===== src/rtl/spy_meas_pkg.sv =====
// Shared types and defaults for the spy-path delay measurement blocks.
package spy_meas_pkg;

    localparam int DEF_CNT_W   = 16;
    localparam int DEF_TIMEOUT = 1000;

    typedef enum logic [1:0] {
        IDLE   = 2'd0,
        WAIT   = 2'd1,
        SETTLE = 2'd2,
        REPORT = 2'd3
    } meas_state_t;

    // The accumulated sum needs room for 2^trialsLog2 counts of cntW bits each.
    function automatic int sumWidth(input int cntW, input int trialsLog2);
        return cntW + trialsLog2;
    endfunction

endpackage


===== src/rtl/path_sync2.sv =====
// Two-flop synchronizer for the asynchronous chain output; both flops clear to 0.
module path_sync2 (
    input  logic clk,
    input  logic rst_n,
    input  logic d,
    output logic q
);

    logic meta;

    always_ff @(posedge clk or negedge rst_n) begin
        if (!rst_n) begin
            meta <= 1'b0;
            q    <= 1'b0;
        end else begin
            meta <= d;
            q    <= meta;
        end
    end

endmodule


===== src/rtl/path_delay_meter.sv =====
// Spy-path delay meter: launches alternating edges into the chain and accumulates settle counts.
// Define PATH_DELAY_MINMAX_EN to add the delay_min/delay_max trackers.
module path_delay_meter
    import spy_meas_pkg::*;
#(
    parameter int CNT_W       = DEF_CNT_W,
    parameter int TRIALS_LOG2 = 4,
    parameter int TIMEOUT     = DEF_TIMEOUT,
    parameter int SETTLE_CYC  = 8
) (
    input  logic                                    clk,
    input  logic                                    rst_n,
    input  logic                                    start,
    output logic                                    busy,
    output logic                                    launch,
    input  logic                                    path_result,
    output logic                                    result_valid,
    input  logic                                    result_ready,
    output logic [sumWidth(CNT_W, TRIALS_LOG2)-1:0] delay_sum,
    output logic [CNT_W-1:0]                        delay_avg,
    output logic                                    timeout,
`ifdef PATH_DELAY_MINMAX_EN
    output logic [CNT_W-1:0]                        delay_min,
    output logic [CNT_W-1:0]                        delay_max,
`endif
    output logic [TRIALS_LOG2:0]                    trials_done
);

    localparam int SUM_W = sumWidth(CNT_W, TRIALS_LOG2);
    localparam int SET_W = (SETTLE_CYC > 1) ? $clog2(SETTLE_CYC) : 1;
    localparam logic [TRIALS_LOG2:0] N_TRIALS    = {1'b1, {TRIALS_LOG2{1'b0}}};
    localparam logic [CNT_W-1:0]     TIMEOUT_CNT = CNT_W'(TIMEOUT);
    localparam logic [SET_W-1:0]     SETTLE_LAST = SET_W'(SETTLE_CYC - 1);

    meas_state_t        state;
    logic [CNT_W-1:0]   cnt;
    logic [SET_W-1:0]   settleCnt;
    logic               syncQ;
    logic               matched;
    logic [TRIALS_LOG2:0] trialsNext;

    path_sync2 uSync (
        .clk  (clk),
        .rst_n(rst_n),
        .d    (path_result),
        .q    (syncQ)
    );

    assign matched      = (syncQ == launch);
    assign trialsNext   = trials_done + (TRIALS_LOG2 + 1)'(1);
    assign busy         = (state != IDLE);
    assign result_valid = (state == REPORT);
    assign delay_avg    = delay_sum[SUM_W-1:TRIALS_LOG2];

    // launch is deliberately never cleared by start, so successive measurements keep alternating.
    always_ff @(posedge clk or negedge rst_n) begin
        if (!rst_n) begin
            state       <= IDLE;
            launch      <= 1'b0;
            cnt         <= '0;
            settleCnt   <= '0;
            delay_sum   <= '0;
            trials_done <= '0;
            timeout     <= 1'b0;
        end else begin
            case (state)
                IDLE: begin
                    if (start) begin
                        launch      <= ~launch;
                        cnt         <= '0;
                        delay_sum   <= '0;
                        trials_done <= '0;
                        timeout     <= 1'b0;
                        state       <= WAIT;
                    end
                end
                WAIT: begin
                    if (matched) begin
                        delay_sum   <= delay_sum + SUM_W'(cnt);
                        trials_done <= trialsNext;
                        settleCnt   <= '0;
                        state       <= (trialsNext == N_TRIALS) ? REPORT : SETTLE;
                    end else if (cnt == TIMEOUT_CNT) begin
                        timeout <= 1'b1;
                        state   <= REPORT;
                    end else begin
                        cnt <= cnt + CNT_W'(1);
                    end
                end
                SETTLE: begin
                    if (settleCnt == SETTLE_LAST) begin
                        launch <= ~launch;
                        cnt    <= '0;
                        state  <= WAIT;
                    end else begin
                        settleCnt <= settleCnt + SET_W'(1);
                    end
                end
                REPORT: begin
                    if (result_ready) begin
                        state <= IDLE;
                    end
                end
                default: state <= IDLE;
            endcase
        end
    end

`ifdef PATH_DELAY_MINMAX_EN
    always_ff @(posedge clk or negedge rst_n) begin
        if (!rst_n) begin
            delay_min <= '1;
            delay_max <= '0;
        end else if (state == IDLE && start) begin
            delay_min <= '1;
            delay_max <= '0;
        end else if (state == WAIT && matched) begin
            if (cnt < delay_min) delay_min <= cnt;
            if (cnt > delay_max) delay_max <= cnt;
        end
    end
`endif

endmodule


===== config.mk =====
export PLATFORM = asap7
export DESIGN_NAME = path_delay_meter
export DESIGN_NICKNAME = d
export VERILOG_FILES = /design/src/rtl/spy_meas_pkg.sv /design/src/rtl/path_sync2.sv /design/src/rtl/path_delay_meter.sv
export SDC_FILE = /design/constraint.sdc
export NUM_CORES = 1
export LEC_CHECK = 0
export BUFFER_PORTS_ARGS = -buffer_cell BUFx2_ASAP7_75t_R
export CORE_AREA = 1 1 12.2 12.4
export CORNER = TC
export DETAILED_ROUTE_END_ITERATION = 12
export DIE_AREA = 0 0 13.2 13.4
export HOLD_SLACK_MARGIN = 8.0
export PLACE_DENSITY_LB_ADDON = 0.2
export SLEW_MARGIN = 20
export SYNTH_ARGS = -nofsm -noshare
export SYNTH_HDL_FRONTEND = slang
export SYNTH_SLANG_ARGS = --single-unit

===== constraint.sdc =====
# times in ps, capacitances in fF
create_clock -name clk -period 340 [get_ports clk]
set_input_delay 51 -clock clk [delete_from_list [all_inputs] [get_ports clk]]
set_output_delay 51 -clock clk [all_outputs]
set_load 1 [all_outputs]

# After elaboration in Yosys (flattened, before gate mapping)
# Cells that the tools add are included.
word_totals:
  register_bits: 50
  input_bits: 5
  out_inout_bits: 45
  wordCells: 70
classes:
  addsub: 4
  n_eq_ne: 16
  muxes: 28
  n_bitwise: 1
  reduce_logical: 12
op_table:
  columns: ["op", "count"]
  rows:
  - ["two-way mux 16 bit", 4]
  - ["one-hot mux 16 bit (3 select lines)", 1]
  - ["two-way mux 20 bit", 2]
  - ["one-hot mux 20 bit (2 select lines)", 1]
  - ["adder 20 x 16 -> 20 bit", 1]
  - ["adder 16 x 1 -> 16 bit, second input constant", 1]
  - ["equality test 16 x 10 -> 1 bit, second input constant", 1]
  - ["!= test 2 bit, second input constant", 7]
  - ["two-way mux 2 bit", 5]
  - ["two-way mux 5 bit", 2]
  - ["one-hot mux 5 bit (2 select lines)", 1]
  - ["AND reduction 3 bit", 3]
  - ["one-hot mux 2 bit (4 select lines)", 1]
  - ["AND reduction 4 bit", 2]
  - ["nonzero test 2 bit", 4]
  - ["two-way mux 1 bit", 6]
  - ["two-way mux 3 bit", 2]
  - ["one-hot mux 3 bit (2 select lines)", 1]
  - ["adder 5 x 1 -> 5 bit, second input constant", 1]
  - ["equality test 5 bit, second input constant", 1]
  - ["AND reduction 5 bit", 1]
  - ["equality test 2 bit, second input constant", 2]
  - ["one-hot mux 1 bit (2 select lines)", 2]
  - ["adder 3 x 1 -> 3 bit, second input constant", 1]
  - ["8 further kinds", 8]

# Depth between registers and ports, before layout
# Gate-level depths: netlist (run 1).
logic_depth:
  depth_word: 5
  depth_mapped: 11
  mapped_depth_nobuf: 10

# Modules after synthesis
# From an unflattened synthesis (run 1), not the netlist that was laid out.
hier_totals:
  hier_cells: 423
  area_unflattened_um2: 55.725
by_module_without_submodules:
  columns: ["module", "n_inst", "cells_per_inst", "area_each_um2", "seq_area_each_um2"]
  rows:
  - ["path_delay_meter", 1, 418, 54.777, 18.196]
  - ["path_sync2", 1, 5, 0.948, 0.758]

# Worst setup path before layout (run 1)
# No wires, ideal clock.
synth_timing:
  path_kind: "reg-to-reg"
  start: "reg settleCnt[2]"
  end: "reg cnt[15]"
  setup_time_ps: 18.5
  arrival_ps: 376.0
  required_time_ps: 321.5
  slack_ps: -54.5
  path_stages_with_launch: 10
  n_path_buf: 1
  synth_period_minus_slack_ps: 394.5
  cell_sequence: "DFFASRHQNx1 OR4x1 NAND3x1 NAND2x1 OR5x1 BUFx3 OR4x2 OR5x1 XNOR2x1 AND2x4"
synth_between:
  elab_chain_cells: 3
synth_rtl:
  columns: ["item", "line_no", "rtl"]
  rows:
  - ["start, declared", "path_delay_meter.sv:37", "logic [SET_W-1:0] settleCnt;"]
  - ["start signal, assigned", "path_delay_meter.sv:96", "settleCnt <= settleCnt + SET_W'(1);"]
  - ["equality test 3 bit", "path_delay_meter.sv:91", "if (settleCnt == SETTLE_LAST) begin"]
  - ["!= test 2 bit (no source line)", null, null]
  - ["AND reduction 5 bit (no source line)", null, null]
  - ["end signal, assigned", "path_delay_meter.sv:87", "cnt <= cnt + CNT_W'(1);"]
  - ["end, declared", "path_delay_meter.sv:36", "logic [CNT_W-1:0] cnt;"]
# No other way between the ends.
# A chain may end at the register's enable or synchronous reset.

# Worst setup path in the final report (run 1)
layout_timing:
  start: "reg cnt[0]"
  end: "reg delay_sum[16]"
layout_between:
  elab_chain_cells: 3
layout_rtl:
  columns: ["item", "line_no", "rtl"]
  rows:
  - ["adder 20 x 16 -> 20 bit", "path_delay_meter.sv:79", "delay_sum <= delay_sum + SUM_W'(cnt);"]
  - ["two-way mux 20 bit", "path_delay_meter.sv:78", "if (matched) begin"]
  - ["one-hot mux 20 bit (2 select lines)", "path_delay_meter.sv:66", "case (state)"]
  - ["end signal, assigned", "path_delay_meter.sv:79", null]
  - ["end, declared", "path_delay_meter.sv:19", "output logic [sumWidth(CNT_W, TRIALS_LOG2)-1:0] delay_sum,"]
# No other way between the ends. The select of a mux whose other input is x is not followed.

==> run_results.csv, run 1 <==
group,metric,value,unit
run_status,status,"complete, but fails checks",
run_status,violations,"negative setup slack",
route,postRouteAntennaNets,0,
clocking,path_clk_slew,28,ps
yosys,synth-simple-area-share,22.6,%
timing,fin_crit,369,ps
global_routing,grt_pass1_wl,1800,um
global_routing,grt_util_all_layers,7.85,%
finish,drive_gt1_share,48.5,%
timing,final-hold-violation-count,0,
route,drc_errors,0,
die,fp.dieW,13.2,um
power,seqPwrFrac,26.0,%
die,initial_core_util,44.6,%
yosys,syn_inst,415,
clocking,cts_buffers,5,
clocking,htree_levels,2,
run,cap_violations,0,
yosys,synth_warnings,1,
setup_path,reg2reg_slack,-29,ps
finish,layout_common_cells,"BUFx3 (76), BUFx2 (52), DFFASRHQNx1 (50), TIEHIx1 (50), INVx1 (37)",
timing,slew_viol_final,0,
yosys,synth_fa_ha_area_share,3.00,%
timing,period_share,109,%
power,p_leak,63.7,nW
setup_path,crit_path_top_delay_cell,"DFFASRHQNx1",
timing,tightest_slew,231,ps
timing,worst_slack,-29.4,ps
die,die_area,177,um^2
power,p_sw_share,40.8,%
yosys,synth_flop_cell,"DFFASRHQNx1",
placement,post_dp_cell_area,65.3,um^2
timing,finalClockSkew,4.06,ps
placement,dp_hpwl,844,um
finish,fin_util,54.9,%
yosys,ys_seq_elements,50,
setup_path,cp_common_cell,"AO21x1",
timing,rsz0062_at_grt,"yes",
timing,finalSetupViolations,17,
power,p_clk_share,15.5,%
setup_path,cp-end-kind,"flip-flop",
setup_path,start_kind,"flip-flop",
finish,area_growth,23.0,%
yosys,ys_types,36,
setup_path,path_buf_inv,0,
placement,dpl_worst_slack,-39.8,ps
setup_path,worstPathArrival,414,ps
yosys,synth_top_area_share,34.5,%
finish,n_fill_cell,688,
global_routing,grt_max_degree,51,
die,ioPinCount,50,
route,totalWireLength,1120,um
die,rows,41,
setup_path,cp_data_required_time,384,ps
timing,fmax,2.71,GHz
yosys,synthXorXnorAreaFrac,10.5,%
finish,antenna_cells,0,
yosys,synth_comb_area_leader,"simple AND/OR/NAND/NOR gates",
clocking,clk-insertion-delay-late,59,ps
yosys,synthArstFlopShare,100,%
yosys,netlist_area,55.0,um^2
clocking,cts_tree,"built",
placement,port_buffers,49,
yosys,synth_area_per_cell,0.132,um^2
yosys,yosys.area.top_type,"DFFASRHQNx1",
timing,tns,-251,ps
power,p_sw,0.285,mW
power,internal_power,0.413,mW
clocking,cts_sinks,50,
route,first_pass_iters,4,
yosys,ys_seq_area_share,34.5,%
clocking,clockRootBuffer,"BUFx4",
setup_path,critical_path_class,"flip-flop to flip-flop",
power,ir_drop,6120,uV
die,die_y,13.4,um
clocking,ctsLongestPathBuffers,2,
route,vias,4114,
finish,final_common_cell,"BUFx3",
finish,nets,558,
setup_path,path_cells,"NOR2x2, FAx1, MAJx2, OA221x2, AO211x2, AO21x1, OR3x1, AO21x1, XNOR2x2, AND2x2",
worst_hold_path,hold_class,"input port to flip-flop",
yosys,synthTopCellsByArea,"DFFASRHQNx1 (34%), XNOR2x2 (5.3%), BUFx2 (5.2%)",
route,routedWlPerCell,1.76,um
global_routing,grt_pass1_vias,3823,
yosys,synth_compound_area_share,19.6,%
setup_path,max_stage_delay,77,ps
route,viasPerCell,6.48,
power,p_comb_share,58.5,%
route,drt-initial-drc-count,46,
setup_path,crit_family,"compound AO/OA/AOI/OAI gates",
die,core_area,123,um^2
placement,place.gp.congestion,0.553,
finish,postLayoutCellArea,67.6,um^2
setup_path,cp_max_fo,4,
power,power.density,10300,nW/um^2
timing,slew_headroom,27.8,%
global_routing,gr-total-overflow,0,
[cell type report]
type / count / area, um^2 / share of cell area [%]
multi-input combinational: 278 / 30.7 / 45.4
sequential: 50 / 19.0 / 28.1
tap: 82 / 2.39 / 3.54
clock buffer: 8 / 0.962 / 1.42
inverter: 37 / 1.62 / 2.40
timing repair buffer: 130 / 10.8 / 15.9
tie: 50 / 2.19 / 3.24
[worst paths after layout]
check / start / endpoint / cells past startpoint
worst max-delay path: cnt[0]$_DFFE_PN0P_ / delay_sum[16]$_DFFE_PN0P_ / 10
worst min-delay path: path_result / uSync.meta$_DFF_PN0_ / 3
worst max register to register: cnt[0]$_DFFE_PN0P_ / delay_sum[16]$_DFFE_PN0P_ / 10
worst min register to register: uSync.meta$_DFF_PN0_ / uSync.q$_DFF_PN0_ / 1
max in group asynchronous: rst_n / delay_sum[17]$_DFFE_PN0P_ / 1
min in group asynchronous: rst_n / delay_sum[4]$_DFFE_PN0P_ / 1
[Yosys cell counts (2+ instances only)]
master and count:
DFFASRHQNx1 50, BUFx2 39, INVx1 37, AO21x1 24, OR3x1 24, OA21x2 23
AND3x1 22, NAND2x1 21, OAI21x1 21, OR2x2 21, XNOR2x2 18, AND2x2 17
XOR2x2 17, MAJx2 11, NOR2x1 11, BUFx3 10, OA211x2 8, OR4x1 8
OA22x2 7, AND4x1 4, AOI21x1 3, OR5x1 3, AO221x1 2, OA31x2 2
[tightest hold or removal path, cell delays in order]
cell	delay, ps
BUFx2	15
BUFx2	17
BUFx2	17
[cells by family (layout without fill, tap and decap cells)]
kind of cell,count (synthesis),after routing
flops,50,50
simple gates,136,136
buf+inv,86,175
fa+ha+maj,12,12
compound gates,94,94
xor+xnor,36,36
other cells,1,50
[repair_timing]
action | in CTS | in global routing
setup buffers | 4 | 8
endpoints found under the setup margin | 18 | 21
gates cloned | 0 | 0
endpoints found under the hold margin | 1 | 0
gates resized for setup | 1 | 3
pin swaps | 12 | 15
hold buffers | 2 | 0
[registers in the layout, summed over array words and instances (netlist names)]
name	flops
trials_done	5
uSync.q	1
timeout	1
launch	1
delay_sum	20
state	2
settleCnt	3
cnt	16
uSync.meta	1
[power groups by stage]
stage,Sequential [mW],Clock (mW),Combinational [mW]
CTS,0.182,0.110,0.392
global route,0.183,0.116,0.430
finish,0.181,0.108,0.409
detailed placement,0.186,0,0.384
global placement,0.186,0,0.380
floorplan,0.188,0,0.276
[metal layers]
layer  vias up  share of wire [%]  wire (um)  GRT usage, %
M7           -                  0          0             0
M6           0                  0          0             0
M5           0                2.0         22          1.59
M4          25                7.6         85          2.49
M3         183                 51        570          16.5
M2        2310                 39        439          17.6
M1        1596                  -          -             -
[per-stage QoR]
stage	total power [mW]	instances	hold WS, ps
after CTS	0.684	627	21.2
after global routing	0.729	635	17.4
final	0.699	635	22.1
after detailed placement	0.570	613	47.9
after floorplan	0.465	464	29.8
after global placement	0.566	613	47.0
Power figures use the tool's default switching activity.
==> run 2: changes to the inputs <==
Settings changed: CTS_BUF_LIST from default to BUFx8_ASAP7_75t_R BUFx16f_ASAP7_75t_R.
==> run_results.csv, run 2 (synthesized netlist as in run 1, its figures left out) <==
group,metric,value,unit
timing,rsz0062_at_grt,"yes",
power,p_leak,64.0,nW
route,viasPerCell,6.53,
power,power,0.705,mW
timing,finalSetupViolations,17,
setup_path,startpoint,"cnt[0]$_DFFE_PN0P_",
finish,fin_cells,632,
finish,largest_reg_flops,20,
power,power.density,10400,nW/um^2
die,die_area,177,um^2
setup_path,cp-end-kind,"flip-flop",
power,ir_drop,6520,uV
placement,dp_hpwl,844,um
die,fp.dieW,13.2,um
global_routing,gr-total-overflow,0,
route,first_pass_iters,4,
route,vias,4126,
clocking,path_clk_slew,19,ps
worst_hold_path,hp-start,"path_result",
finish,final_common_cell,"BUFx3",
timing,finalClockSkew,2.88,ps
clocking,clk-insertion-delay-late,50,ps
clocking,clockRootBuffer,"BUFx8",
run_status,status,"complete, but fails checks",
finish,reg.largest.list,"delay_sum x20, cnt x16, trials_done x5",
route,drc_errors,0,
finish,area_growth,23.0,%
timing,final-hold-violation-count,0,
route,postRouteAntennaNets,0,
die,ioPinCount,50,
global_routing,grt_max_degree,51,
finish,nets,555,
placement,post_dp_cell_area,65.3,um^2
timing,worst_slack,-27.3,ps
clocking,ctsLongestPathBuffers,2,
clocking,cts_buffers,5,
setup_path,critical_path_class,"flip-flop to flip-flop",
worst_hold_path,hold_class,"input port to flip-flop",
global_routing,grt_util_all_layers,7.83,%
timing,slew_headroom,28.0,%
finish,postLayoutCellArea,67.6,um^2
run_status,violations,"negative setup slack",
die,die_y,13.4,um
finish,top_register,"delay_sum",
finish,fin_util,54.9,%
route,drt-initial-drc-count,41,
finish,antenna_cells,0,
timing,fmax,2.72,GHz
clocking,cts_tree,"built",
placement,place.gp.congestion,0.553,
route,routedWlPerCell,1.76,um
setup_path,cp_max_fo,4,
clocking,htree_levels,2,
global_routing,grt_pass1_vias,3815,
finish,layout_common_cells,"BUFx3 (73), DFFASRHQNx1 (50), TIEHIx1 (50), BUFx2 (50), INVx1 (38)",
timing,period_share,108,%
setup_path,regToRegStartpoint,"cnt[0]$_DFFE_PN0P_",
timing,hold_slack,17.9,ps
finish,drive_gt1_share,48.0,%
setup_path,start_kind,"flip-flop",
die,initial_core_util,44.6,%
die,rows,41,
global_routing,grt_pass1_wl,1800,um
run,cap_violations,0,
timing,tightest_slew,230,ps
timing,slew_viol_final,0,
die,core_area,123,um^2
timing,fin_crit,367,ps
clocking,cts_sinks,50,
setup_path,worstPathArrival,401,ps
setup_path,cp_data_required_time,373,ps
placement,port_buffers,49,
route,totalWireLength,1110,um
placement,numPlacedInstances,613,
-- run 2: critical path, cell delays in order (launching register included) --
cell	delay, ps
DFFASRHQNx1	74
NOR2x2	17
FAx1	23
MAJx2	35
OA221x2	39
AO211x2	27
AO21x1	24
OR3x1	32
AO21x1	28
XNOR2x2	31
AND2x2	19
-- run 2: area by class of cell --
type	instances	area, um^2
fillers	688	55.6
clock inverters	2	0.102
inverters	37	1.62
tie cells	50	2.19
well taps	82	2.39
clock buffers	6	1.05
flip-flops and latches	50	19.0
repair buffers	127	10.6
multi-input cells	278	30.7
-- run 2: routing by layer --
layer | global-route usage, % | wire length (um)
M7 | 0 | 0
M6 | 0 | 0
M5 | 1.52 | 21
M4 | 2.49 | 80
M3 | 16.4 | 565
M2 | 17.6 | 446
-- run 2: final timing paths --
kind | to | slack, ps | depth (start not counted)
max | delay_sum[16]$_DFFE_PN0P_ | -27 | 10
min | uSync.meta$_DFF_PN0_ | 18 | 2
max reg2reg | delay_sum[16]$_DFFE_PN0P_ | -27 | 10
min reg2reg | uSync.q$_DFF_PN0_ | 47 | 1
max in group asynchronous | delay_sum[17]$_DFFE_PN0P_ | 248 | 1
min in group asynchronous | delay_sum[5]$_DFFE_PN0P_ | 42 | 1
-- run 2: power by group --
part | total [mW] | switching (mW) | leakage (nW) | internal, mW
registers | 0.182 | 0.0234 | 7.44 | 0.159
logic | 0.403 | 0.204 | 55.1 | 0.199
clock network | 0.120 | 0.0585 | 1.51 | 0.0615
-- run 2: what timing repair did --
item                                    CTS  global route
hold buffers                              1             0
pin swaps                                12            10
setup buffers                             4             6
endpoints found under the hold margin     1             0
resized for setup                         1             3
endpoints found under the setup margin   18            21
-- run 2: per-stage QoR --
step | TNS (ps) | worst slack (ps)
4_1_cts | -192 | -27.0
3_3_place_gp | -272 | -33.8
6_report | -227 | -27.3
3_5_place_dp | -334 | -39.8
2_1_floorplan | -321 | -48.2
5_1_grt | -374 | -35.0
==> run 3: changes to the inputs <==
Settings changed: HOLD_SLACK_MARGIN 8.0 to default, REMOVE_ABC_BUFFERS from default to 1.
==> run_results.csv, run 3 (synthesized netlist as in run 1, its figures left out) <==
group,metric,value,unit
run_status,status,"complete, but fails checks",
timing,fmax,2.72,GHz
power,power,0.710,mW
route,totalWireLength,1110,um
route,drc_errors,0,
die,rows,41,
timing,hold_slack,14.9,ps
finish,drive_gt1_share,48.1,%
power,p_sw_share,41.4,%
route,wl_m2,443,um
placement,port_buffers,49,
finish,reg.largest.list,"delay_sum x20, cnt x16, trials_done x5",
die,die_area,177,um^2
finish,nets,556,
setup_path,worstPathArrival,402,ps
finish,n_fill_cell,711,
setup_path,cp_common_cell,"AO21x1",
timing,worst_slack,-27.1,ps
worst_hold_path,hold_class,"input port to flip-flop",
setup_path,max_stage_delay,72,ps
route,vias,4052,
placement,place.gp.congestion,0.527,
setup_path,critical_path_class,"flip-flop to flip-flop",
finish,fin_util,55.0,%
placement,dp_hpwl,850,um
timing,finalSetupViolations,15,
timing,rsz0062_at_grt,"yes",
setup_path,crit_path_top_delay_cell,"DFFASRHQNx1",
die,core_area,123,um^2
power,ir_drop,6240,uV
global_routing,grt_pass1_vias,3887,
finish,fin_cells,633,
die,initial_core_util,44.6,%
global_routing,gr-total-overflow,0,
route,wl_m4,55,um
finish,postLayoutCellArea,67.8,um^2
global_routing,grt_max_degree,51,
finish,seq_area,19.0,um^2
setup_path,path_buf_inv,0,
power,internal_power,0.416,mW
route,first_pass_iters,3,
setup_path,crit_family,"compound AO/OA/AOI/OAI gates",
route,postRouteAntennaNets,0,
finish,area_growth,23.3,%
setup_path,start_kind,"flip-flop",
setup_path,cp_max_fo,4,
setup_path,startpoint,"cnt[0]$_DFFE_PN0P_",
finish,multi_input_area,30.6,um^2
power,p_sw,0.294,mW
finish,antenna_cells,0,
setup_path,cp_data_required_time,375,ps
clocking,cts_buffers,5,
power,p_comb_share,57.0,%
clocking,clk-insertion-delay-late,52,ps
clocking,path_clk_slew,21,ps
die,ioPinCount,50,
timing,tightest_slew,232,ps
placement,post_dp_cell_area,65.5,um^2
setup_path,cp-end-kind,"flip-flop",
finish,layout_common_cells,"BUFx3 (75), DFFASRHQNx1 (50), TIEHIx1 (50), BUFx2 (50), INVx1 (37)",
finish,top_register,"delay_sum",
route,routedWlPerCell,1.76,um
power,power.density,10500,nW/um^2
power,seqPwrFrac,25.6,%
worst_hold_path,hp-start,"path_result",
clocking,clockRootBuffer,"BUFx8",
finish,largest_reg_flops,20,
route,drt-initial-drc-count,76,
die,die_y,13.4,um
run,cap_violations,0,
timing,tns,-193,ps
power,p_leak,64.0,nW
timing,period_share,108,%
finish,final_common_cell,"BUFx3",
clocking,cts_tree,"built",
global_routing,grt_util_all_layers,7.92,%
setup_path,regToRegStartpoint,"cnt[0]$_DFFE_PN0P_",
die,fp.dieW,13.2,um
timing,slew_headroom,27.5,%
clocking,cts_sinks,50,
run_status,violations,"negative setup slack",
route,viasPerCell,6.40,
power,p_clk_share,17.4,%
timing,slew_viol_final,0,
clocking,htree_levels,2,
placement,numPlacedInstances,616,
timing,final-hold-violation-count,0,
clocking,ctsLongestPathBuffers,2,
setup_path,path_cells,"NOR2x1, FAx1, MAJx2, OA221x2, AO211x2, AO21x1, OR3x1, AO21x1, XNOR2x2, AND2x2",
placement,dpl_worst_slack,-32.2,ps
route,dr_wl_m3,585,um
timing,fin_crit,367,ps
global_routing,grt_pass1_wl,1830,um
timing,finalClockSkew,3.45,ps
==> run 3: changes by cell type in the layout (fill, tap and decap cells not counted), sizes merged <==
cell,before,now
CKINVDC,0,1
==> run 3: per-layer routing <==
layer / share of wire (%) / vias to the layer above / GRT usage [%]
M7: 0 / - / 0
M6: 0 / 0 / 0
M5: 2.6 / 0 / 1.94
M4: 4.9 / 31 / 2.18
M3: 53 / 146 / 17.4
M2: 40 / 2284 / 16.9
M1: - / 1591 / -
==> run 3: worst reg2reg max path, stage by stage (launching register included) <==
cell and delay, ps:
DFFASRHQNx1 72, NOR2x1 21, FAx1 24, MAJx2 35, OA221x2 39, AO211x2 27
AO21x1 24, OR3x1 32, AO21x1 28, XNOR2x2 30, AND2x2 19
==> run 3: area by class of cell <==
class	instances	area share (%)
inverters	37	2.39
repair buffers	128	15.7
flip-flops and latches	50	28.0
tie cells	50	3.23
multi-input cells	278	45.2
clock buffers	5	1.29
well taps	82	3.53
clock inverters	3	0.731
==> run 3: final timing paths <==
path / to / slack, ps / cells after the start
max: delay_sum[16]$_DFFE_PN0P_ / -27 / 10
min: uSync.meta$_DFF_PN0_ / 15 / 2
max reg2reg: delay_sum[16]$_DFFE_PN0P_ / -27 / 10
min reg2reg: uSync.q$_DFF_PN0_ / 46 / 1
max in group asynchronous: settleCnt[0]$_DFFE_PN0P_ / 252 / 1
min in group asynchronous: delay_sum[14]$_DFFE_PN0P_ / 42 / 1
==> run 3: timing repair <==
item                       CTS  global route
setup endpoints to repair   18            20
hold buffers                 1             0
setup buffers                6             2
hold endpoints to repair     1             0
gates resized for setup      3             0
pin swaps                   22            11
==> run 3: power groups by stage <==
stage / combinational (mW) / clock (mW) / sequential, mW
5_1_grt: 0.426 / 0.132 / 0.183
6_report: 0.404 / 0.124 / 0.181
2_1_floorplan: 0.225 / 0 / 0.212
4_1_cts: 0.402 / 0.127 / 0.181
3_3_place_gp: 0.384 / 0 / 0.185
3_5_place_dp: 0.387 / 0 / 0.186
